`src/rtl/alu_arbiter_pkg.sv`:
```
// Shared definitions for the two-requester ALU arbiter: FSM state and ALU opcode mnemonics.
package alu_arbiter_pkg;

  typedef enum logic {IDLE, RESP} arb_state_e;

  // ALU opcode encoding; codes outside this list make the ALU output 0.
  typedef enum logic [3:0] {
    OP_ADD = 4'h0,
    OP_SUB = 4'h1,
    OP_AND = 4'h2,
    OP_OR  = 4'h3,
    OP_XOR = 4'h4,
    OP_NOT = 4'h5,
    OP_NEG = 4'h6,
    OP_EQ  = 4'h7,
    OP_LT  = 4'h8,
    OP_SHL = 4'h9,
    OP_SHR = 4'hA
  } op_mne;

endpackage

```
`src/rtl/alu_arbiter_rr_arb2.sv`:
```
// Two-way round-robin grant with a single priority pointer (0 favours req[0]).
module rr_arb2 (
  input  logic       gclk,
  input  logic       grst_n,
  input  logic [1:0] req,
  input  logic       en,
  output logic [1:0] gnt
);

  logic ptr;

  always_comb begin
    gnt = 2'b00;
    if (en) begin
      if (req == 2'b11) gnt = ptr ? 2'b10 : 2'b01;
      else              gnt = req;
    end
  end

  // After any grant the other requester becomes favoured.
  always_ff @(posedge gclk or negedge grst_n) begin
    if (!grst_n)  ptr <= 1'b0;
    else if (|gnt) ptr <= gnt[0];
  end

endmodule

```
`src/rtl/alu_arbiter.sv`:
```
// Shares one combinational ALU between two requesters with round-robin grant and a registered result.
// Optional per-requester grant counters are built when ALU_ARB_STATS_EN is defined.
module alu_arbiter
  import alu_arbiter_pkg::*;
#(
  parameter int W     = 8,
  parameter int Ops   = 4,
  parameter int CNT_W = 16
) (
  input  logic             Clk,
  input  logic             Reset_n,
  input  logic [1:0]       ReqValid,
  output logic [1:0]       ReqReady,
  input  logic [W-1:0]     Req0A,
  input  logic [W-1:0]     Req0B,
  input  logic [Ops-1:0]   Req0Op,
  input  logic [W-1:0]     Req1A,
  input  logic [W-1:0]     Req1B,
  input  logic [Ops-1:0]   Req1Op,
  output logic [1:0]       RspValid,
  input  logic [1:0]       RspReady,
  output logic [W-1:0]     Result,
  output logic             RspZero,
  output logic             RspParity,
  output logic [W-1:0]     AluA,
  output logic [W-1:0]     AluB,
  output logic [Ops-1:0]   AluOp,
  input  logic [W-1:0]     AluOut
`ifdef ALU_ARB_STATS_EN
  ,
  output logic [CNT_W-1:0] GrantCnt0,
  output logic [CNT_W-1:0] GrantCnt1
`endif
);

  arb_state_e            state;
  logic                  owner;
  logic                  en;
  logic [1:0]            gnt;
  logic [1:0][W-1:0]     opa, opb;
  logic [1:0][Ops-1:0]   opc;

  // Reset_n gates the grant so ReqReady/Alu* read 0 while reset is held.
  assign en = Reset_n && ((state == IDLE) || RspReady[owner]);

  rr_arb2 u_rr (
    .gclk   (Clk),
    .grst_n (Reset_n),
    .req    (ReqValid),
    .en     (en),
    .gnt    (gnt)
  );

  assign ReqReady = gnt;
  assign opa = {Req1A, Req0A};
  assign opb = {Req1B, Req0B};
  assign opc = {Req1Op, Req0Op};

  always_comb begin
    AluA  = '0;
    AluB  = '0;
    AluOp = '0;
    for (int i = 0; i < 2; i++) begin
      if (gnt[i]) begin
        AluA  = opa[i];
        AluB  = opb[i];
        AluOp = opc[i];
      end
    end
  end

  always_ff @(posedge Clk or negedge Reset_n) begin
    if (!Reset_n) begin
      state     <= IDLE;
      owner     <= 1'b0;
      Result    <= '0;
      RspZero   <= 1'b0;
      RspParity <= 1'b0;
    end else if (|gnt) begin
      state     <= RESP;
      owner     <= gnt[1];
      Result    <= AluOut;
      RspZero   <= (AluOut == '0);
      RspParity <= ^AluOut;
    end else if (state == RESP && RspReady[owner]) begin
      state     <= IDLE;
    end
  end

  assign RspValid = (state == RESP) ? {owner, ~owner} : 2'b00;

`ifdef ALU_ARB_STATS_EN
  always_ff @(posedge Clk or negedge Reset_n) begin
    if (!Reset_n) begin
      GrantCnt0 <= '0;
      GrantCnt1 <= '0;
    end else begin
      if (gnt[0] && GrantCnt0 != '1) GrantCnt0 <= GrantCnt0 + CNT_W'(1);
      if (gnt[1] && GrantCnt1 != '1) GrantCnt1 <= GrantCnt1 + CNT_W'(1);
    end
  end
`else
  // CNT_W only sizes the optional counters.
  if (CNT_W < 1) begin : g_cnt_w_unused
  end
`endif

endmodule

```
`config.mk`:
```
export PLATFORM = asap7
export DESIGN_NAME = alu_arbiter
export DESIGN_NICKNAME = d
export VERILOG_FILES = /design/src/rtl/alu_arbiter_pkg.sv /design/src/rtl/alu_arbiter_rr_arb2.sv /design/src/rtl/alu_arbiter.sv
export SDC_FILE = /design/constraint.sdc
export NUM_CORES = 1
export LEC_CHECK = 0
export ABC_CLOCK_PERIOD_IN_PS = 239
export CAP_MARGIN = 20
export CORE_MARGIN = 0.75
export CORE_UTILIZATION = 62
export CORNER = TC
export DETAILED_ROUTE_END_ITERATION = 8
export DONT_BUFFER_PORTS = 1
export PLACE_DENSITY = 0.77
export SYNTH_ARGS = -nofsm -noshare
export SYNTH_HDL_FRONTEND = slang
export SYNTH_SLANG_ARGS = --single-unit
export TNS_END_PERCENT = 100
```
`constraint.sdc`:
```
# times in ps, capacitances in fF
create_clock -name Clk -period 239 [get_ports Clk]
set_clock_uncertainty 10 [all_clocks]
set_input_delay 23.9 -clock Clk [delete_from_list [all_inputs] [get_ports Clk]]
set_output_delay 23.9 -clock Clk [all_outputs]
set_load 5 [all_outputs]
```
==> flow_summary.yaml, run 1 <==
yosys:
  ys_types: 22
  yosysSeqAreaShare: 0.287
  synth_compound_gate_area_share: 0.228
  yosys_warnings: 1
  syn_inst: 143
  synth_area_um2: 17.2
  synth_comb_area_leader: "simple AND/OR/NAND/NOR gates"
  synth_simple_gate_area_share: 0.322
  yosys.area_share.adder: 0
  postSynthAreaPerCell_um2: 0.120
  synth_seq_cells: 13
  synth_xor_area_frac: 0.0662
drt:
  wl_m2_um: 112
  wl_um: 413
  post-route-drc-count: 0
  dr.pass1.iters: 3
  drt_iter0_drc: 16
  wl_per_cell_um: 1.90
  vias: 1430
  antenna_left: 0
  viasPerCell: 6.59
  wl_m3_um: 204
  dr_wl_m4_um: 59
sta:
  finalSetupTns_ps: -711
  period_minus_slack_ps: 266
  hold_slack_ps: 3.80
  hold_viol_final: 0
  slew_headroom: 0.812
  fin_ws_ps: -26.8
  finalMaxSlewViolations: 0
  finalCritPeriodShare: 1.11
  rsz0062_at_grt: "yes"
  max_freq_mhz: 3760
  worstMarginPinSlew_ps: 60.2
  setup_viol: 33
die:
  fp-row-count: 19
  dieArea_um2: 45.7
  core_um2: 26.9
  die_h_um: 6.76
  chipWidth_um: 6.76
  start_util: 0.639
  io_pins: 88
setup_path:
  critPathBufInv: 0
  reg2reg_from: "owner"
  path_cells: "AND2x2 > AO211x2 > AND2x6 > OA21x2"
  arrival_ps: 232
  cp_top_family: "flip-flops"
  critPathMaxFanout: 11
  worst-setup-path-type: "reg -> out"
  cp-start-kind: "register"
  cp.required_ps: 205
  crit_path_start: "owner"
  cp_slowest_cell: "DFFASRHQNx1"
  max_stage_delay_ps: 70
  worst_setup_path_end_kind: "output port"
clock_tree:
  clock_latency_ps: 41
  cts_root_buf: "BUFx2"
  cts_tree: "done"
  cts_buffers: 3
  h-tree-depth: 1
  cts_sinks: 13
  clk_path_buf_depth: 2
  clk_pin_slew_ps: 24
min_path:
  hold_start: "AluOut[6]"
  hp-class: "in -> reg"
power_and_ir_drop:
  p_leak_nw: 17.0
  powerDensity_mw_per_mm2: 22300
  peakVddDrop_v: 0.0121
outcome:
  status: "finished with violations"
  violations: "negative setup slack"
finish:
  layout.nets: 234
  multiInputGateArea_um2: 11.1
  fillers: 131
  layout.cells.non_filler: 217
  area_growth_pct: 24.1
  regArea_um2: 4.93
  n_antenna_cell: 0
  drive_above_1_share: 0.542
placed_design:
  dp_hpwl_um: 297
  dp.cells: 191
  pre_cts_slack_ps: -4.21
  port_buffers: 0
  gp_congestion: 0.553
global_route:
  grt_pass1_wl_um: 612
  gr-usage-all-layers: 0.110
  grt_pass1_vias: 1430
  overflow: 0
  grt_max_degree: 25
flow_run:
  drv_cap: 0
==> kinds of logic (layout without fill, tap and decap cells) <==
kind of cell | count (synthesis) | count (layout)
xor gates and xnor gates | 7 | 7
buffers and inverters | 23 | 45
and+or+nand+nor | 62 | 64
other | 1 | 13
DFF | 13 | 13
AOI/OAI and AO/OA | 37 | 37
==> stage by stage <==
step / total power [mW] / instance area [µm²] / utilization
3_3_place_gp: 0.379 / 18.6 / 0.691
6_report: 0.476 / 21.3 / 0.793
2_1_floorplan: 0.366 / 17.7 / -
3_5_place_dp: 0.384 / 18.6 / 0.691
5_1_grt: 0.491 / 21.3 / 0.793
4_1_cts: 0.472 / 21.1 / 0.786
==> cell type report <==
type	instances	area share
Sequential cell	13	0.231
Multi-Input combinational cell	108	0.522
Clock buffer	4	0.0137
Tie cell	13	0.0267
Timing Repair Buffer	29	0.129
Tap cell	38	0.0520
Inverter	12	0.0253
==> worst reg2reg max path, stage by stage (launching register included) <==
cell and delay [ps]:
DFFASRHQNx1 68, AND2x2 25, AO211x2 30, BUFx3 23
BUFx6f 23, BUFx12f 21, AND3x1 24, AO21x2 17
==> report_power, final <==
group	internal (mW)	switching (mW)	leakage [nW]	total [mW]
Combinational	0.135	0.183	14.4	0.318
Sequential	0.106	0.0153	2.27	0.121
Clock	0.0170	0.0198	0.273	0.0368
==> timing repair <==
item | 4_1_cts | 5_1_grt
setup buffers | 6 | 0
endpoints found under the hold margin | 23 | 0
resized for setup | 11 | 3
setup endpoints to repair | 30 | 34
cloned | 3 | 0
hold buffers | 13 | 0
pin swaps | 9 | 0
==> final timing paths <==
| check | cells after the start | endpoint | slack [ps] |
|---|---|---|---|
| max | 4 | AluA[7] | -27 |
| min | 3 | Result[6] | 4 |
| max reg2reg | 7 | Result[4] | -20 |
| min reg2reg | 1 | RspZero | 50 |
| max in group asynchronous | 3 | RspZero | 189 |
| min in group asynchronous | 3 | Result[1] | 10 |
==> synthesized netlist by cell type <==
library cell	n	area share
AND2x2	22	0.11
AND2x4	1	0.0085
AND3x1	31	0.16
AO211x2	1	0.014
AO21x1	5	0.025
AO21x2	6	0.036
AOI21x1	2	0.014
AOI22x1	1	0.0085
BUFx2	7	0.030
BUFx6f	4	0.034
DFFASRHQNx1	13	0.29
INVx1	11	0.028
INVx2	1	0.0034
NAND2x1	3	0.015
NOR2x1	3	0.015
OA21x2	22	0.13
OR4x1	1	0.0059
OR5x1	1	0.0068
TIEHIx1	1	0.0025
XNOR2x1	1	0.010
XNOR2x2	5	0.047
XOR2x2	1	0.0093
==> per-layer routing <==
metal  up-vias  track usage  part of all wire
M7           -            0                 0
M6           0            0                 0
M5           0       0.0552             0.090
M4          50       0.0456              0.14
M3         135        0.246              0.49
M2         707        0.190              0.27
M1         538            -                 -
==> registers in the layout, summed over array words and instances, names as in the netlist <==
signal and count:
owner 1, RspZero 1, u_rr.ptr 1, Result 8, RspParity 1, state 1
==> layout by cell type, fill, tap and decap left out, types with 2 or more instances in the layout <==
master       instances
AND3x1              30
AO21x1               5
AOI21x1              2
BUFx3               11
BUFx2               17
TIEHIx1             13
NOR2x1               3
AND2x2              22
BUFx6f               4
DFFASRHQNx1         13
INVx1               11
AO21x2               6
OA21x2              22
NAND2x2              3
XNOR2x2              5
(Power assumes the default switching activity.)
==> run 2, diff against run 1 <==
Settings changed: CORE_ASPECT_RATIO set to 0.8.
==> flow_summary.yaml, run 2 (synthesis gave the netlist of run 1 again) <==
drt:
  post-route-drc-count: 0
  viasPerCell: 7.15
  wl_um: 418
  drt_iter0_drc: 26
  dr.pass1.iters: 2
  vias: 1516
  wl_per_cell_um: 1.97
  antenna_left: 0
flow_run:
  drv_cap: 0
power_and_ir_drop:
  peakVddDrop_v: 0.0117
  power_mw: 0.477
  p_leak_nw: 17.1
  powerDensity_mw_per_mm2: 22600
finish:
  largest_reg_flops: 8
  regArea_um2: 4.93
  area_growth_pct: 23.3
  fin_area_um2: 21.2
  drive_above_1_share: 0.539
  top_register: "Result"
  n_antenna_cell: 0
  layout.cells.non_filler: 212
  final_cell_mix: "AND3x1, AND2x2, OA21x2"
  layout.nets: 233
  multiInputGateArea_um2: 11.1
  final_common_cell: "AND3x1"
  fillers: 143
sta:
  hold_slack_ps: 3.65
  setup_viol: 33
  slew_headroom: 0.813
  rsz0062_at_grt: "yes"
  finalMaxSlewViolations: 0
  period_minus_slack_ps: 274
  worstMarginPinSlew_ps: 59.7
  max_freq_mhz: 3650
  finalCritPeriodShare: 1.15
  hold_viol_final: 0
  fin_ws_ps: -35.1
min_path:
  hp-class: "in -> reg"
  hold_depth: 3
clock_tree:
  clock_latency_ps: 42
  clk_pin_slew_ps: 23
  cts_sinks: 13
  clk_path_buf_depth: 2
  cts_root_buf: "BUFx2"
  cts_tree: "done"
  h-tree-depth: 1
  cts_buffers: 3
setup_path:
  cp-start-kind: "register"
  worstRegToRegCells: 7
  arrival_ps: 240
  cp.required_ps: 205
  worst_setup_path_end_kind: "output port"
  worst-setup-path-type: "reg -> out"
  critPathMaxFanout: 11
placed_design:
  dp.cells: 184
  port_buffers: 0
  gp_congestion: 0.524
  dp_hpwl_um: 286
  placed_area_um2: 18.2
die:
  start_util: 0.642
  core_um2: 26.8
  io_pins: 88
  fp-row-count: 17
  dieArea_um2: 45.8
  chipWidth_um: 7.38
  die_h_um: 6.21
outcome:
  status: "finished with violations"
  violations: "negative setup slack"
global_route:
  grt_pass1_wl_um: 596
  grt_max_degree: 25
  grt_pass1_vias: 1394
  gr-usage-all-layers: 0.108
  overflow: 0
[run 2: cell count changes in the layout (fill, tap and decap cells not counted), sizes merged]
cell,previous run,this run
BUF,33,32
[run 2: what timing repair did]
action                                 in CTS  in global routing
gates resized for setup                     6                  9
endpoints found under the hold margin      23                  0
setup buffers                               4                  4
setup endpoints to repair                  25                 32
hold buffers                               13                  0
pin swaps                                   2                 13
cloned                                      1                  2
[run 2: path summary, 6_finish.rpt]
path | start | end | slack [ps]
max | owner | AluA[4] | -35
min | AluOut[3] | Result[3] | 4
max reg2reg | owner | Result[0] | -13
min reg2reg | RspZero | RspZero | 47
max in group asynchronous | Reset_n | u_rr.ptr | 188
min in group asynchronous | Reset_n | RspZero | 10
[run 2: metrics by stage]
stage	util	TNS (ps)	setup slack (ps)
final	0.791	-771	-35.1
after floorplan	-	0	3.83
after global placement	0.681	0	6.70
after detailed placement	0.681	0	0.222
after global routing	0.791	-974	-41.2
after CTS	0.756	-677	-32.8
[run 2: area by class of cell]
type,count,area share
Inverter,12,0.0255
Tie cell,13,0.0269
Sequential cell,13,0.233
Multi-Input combinational cell,108,0.525
Timing Repair Buffer,28,0.129
Tap cell,34,0.0468
Clock buffer,4,0.0138
[run 2: worst max-delay path: stages (launching register included)]
cell and delay, ps:
DFFASRHQNx1 69, AND2x2 25, AO211x2 33, AND2x6 32, OA21x2 34
[run 2: routing by layer]
| layer | GRT usage | routed length (µm) | vias to the layer above |
|---|---|---|---|
| M2 | 0.215 | 123 | 764 |
| M4 | 0.0578 | 66 | 53 |
| M7 | 0 | 0 | - |
| M6 | 0 | 0 | 0 |
| M3 | 0.222 | 188 | 163 |
| M1 | - | - | 536 |
| M5 | 0.0309 | 40 | 0 |
[run 2: power breakdown]
| group | switching, mW | leakage (nW) | internal, mW |
|---|---|---|---|
| combinational | 0.182 | 14.5 | 0.137 |
| clock | 0.0203 | 0.273 | 0.0170 |
| sequential | 0.0162 | 2.27 | 0.106 |
==> run 3, diff against run 2 <==
Settings changed: RECOVER_POWER set to 100.
==> flow_summary.yaml, run 3 (synthesis gave the netlist of run 1 again) <==
drt:
  drt_iter0_drc: 24
  viasPerCell: 7.15
  post-route-drc-count: 0
  dr.pass1.iters: 2
  vias: 1516
  wl_um: 420
  wl_per_cell_um: 1.98
  antenna_left: 0
die:
  chipWidth_um: 7.38
  dieArea_um2: 45.8
  core_um2: 26.8
  die_h_um: 6.21
  io_pins: 88
  start_util: 0.642
  fp-row-count: 17
sta:
  slew_headroom: 0.814
  fin_ws_ps: -35.6
  finalCritPeriodShare: 1.15
  rsz0062_at_grt: "yes"
  worstMarginPinSlew_ps: 59.4
  period_minus_slack_ps: 275
  finalMaxSlewViolations: 0
  setup_viol: 33
  hold_slack_ps: 3.65
  max_freq_mhz: 3640
  finalSetupTns_ps: -793
  hold_viol_final: 0
power_and_ir_drop:
  power_mw: 0.477
  powerDensity_mw_per_mm2: 22500
  p_leak_nw: 17.0
  peakVddDrop_v: 0.0116
finish:
  final_common_cell: "AND3x1"
  n_antenna_cell: 0
  top_register: "Result"
  fin_util: 0.790
  final_cell_mix: "AND3x1, AND2x2, OA21x2"
  fillers: 144
  area_growth_pct: 23.2
  layout.nets: 233
  drive_above_1_share: 0.539
  largest_reg_flops: 8
clock_tree:
  clk_pin_slew_ps: 23
  cts_root_buf: "BUFx2"
  clock_latency_ps: 42
  cts_sinks: 13
  cts_tree: "done"
  clk_path_buf_depth: 2
  cts_buffers: 3
  h-tree-depth: 1
setup_path:
  critPathMaxFanout: 11
  worst_setup_path_end_kind: "output port"
  cp-start-kind: "register"
  worst-setup-path-type: "reg -> out"
  arrival_ps: 241
  cp.required_ps: 205
placed_design:
  dp_hpwl_um: 286
  port_buffers: 0
  gp_congestion: 0.524
min_path:
  hp-class: "in -> reg"
global_route:
  grt_max_degree: 25
  grt_pass1_wl_um: 596
  gr-usage-all-layers: 0.108
  overflow: 0
  grt_pass1_vias: 1394
outcome:
  status: "finished with violations"
  violations: "negative setup slack"
flow_run:
  drv_cap: 0
-- run 3: cell types whose count changed in the layout (fill, tap and decap cells not counted) --
cell and delta:
BUFx2 +1, BUFx3 -1
-- run 3: routing by layer --
metal	track usage	routed length, µm
M2	0.215	122
M3	0.222	190
M4	0.0578	67
M5	0.0309	40
M6	0	0
M7	0	0
-- run 3: stage by stage --
step                setup WS (ps)  area (µm²)  std cells
global placement             6.70        18.2        184
finish                      -35.6        21.2        212
global route                -41.2        21.2        212
detailed placement          0.222        18.2        184
CTS                         -32.8        20.2        206
floorplan                    3.83        17.7        155
-- run 3: area by class of cell --
cell class / instances / area (µm²) / share of cell area
multi-input combinational: 108 / 11.1 / 0.526
sequential: 13 / 4.93 / 0.233
timing repair buffer: 28 / 2.71 / 0.128
tap: 34 / 0.991 / 0.0469
tie: 13 / 0.569 / 0.0269
inverter: 12 / 0.539 / 0.0255
clock buffer: 4 / 0.292 / 0.0138
-- run 3: critical path, cell delays in order, from the launching register on --
cell and delay [ps]:
DFFASRHQNx1 70, AND2x2 25, AO211x2 33, AND2x6 32, OA21x2 34
-- run 3: final timing paths --
kind | endpoint | start | cells after the start | slack [ps]
setup / recovery | AluA[4] | owner | 4 | -36
hold / removal | Result[3] | AluOut[3] | 3 | 4
setup reg to reg | Result[0] | owner | 7 | -14
hold reg to reg | RspZero | RspZero | 1 | 47
max in group asynchronous | u_rr.ptr | Reset_n | 3 | 188
min in group asynchronous | RspZero | Reset_n | 3 | 10
-- run 3: power by group --
| part | total (mW) | leakage (nW) | internal [mW] | switching [mW] |
|---|---|---|---|---|
| logic | 0.317 | 14.5 | 0.136 | 0.182 |
| registers | 0.122 | 2.27 | 0.106 | 0.0162 |
| clock network | 0.0373 | 0.273 | 0.0170 | 0.0203 |
-- run 3: timing repair --
| action | in CTS | in global routing |
|---|---|---|
| pin swaps | 2 | 13 |
| setup buffers | 4 | 4 |
| endpoints found under the hold margin | 23 | 0 |
| endpoints found under the setup margin | 25 | 32 |
| resized for setup | 6 | 9 |
| gates cloned | 1 | 2 |
| hold buffers | 13 | 0 |
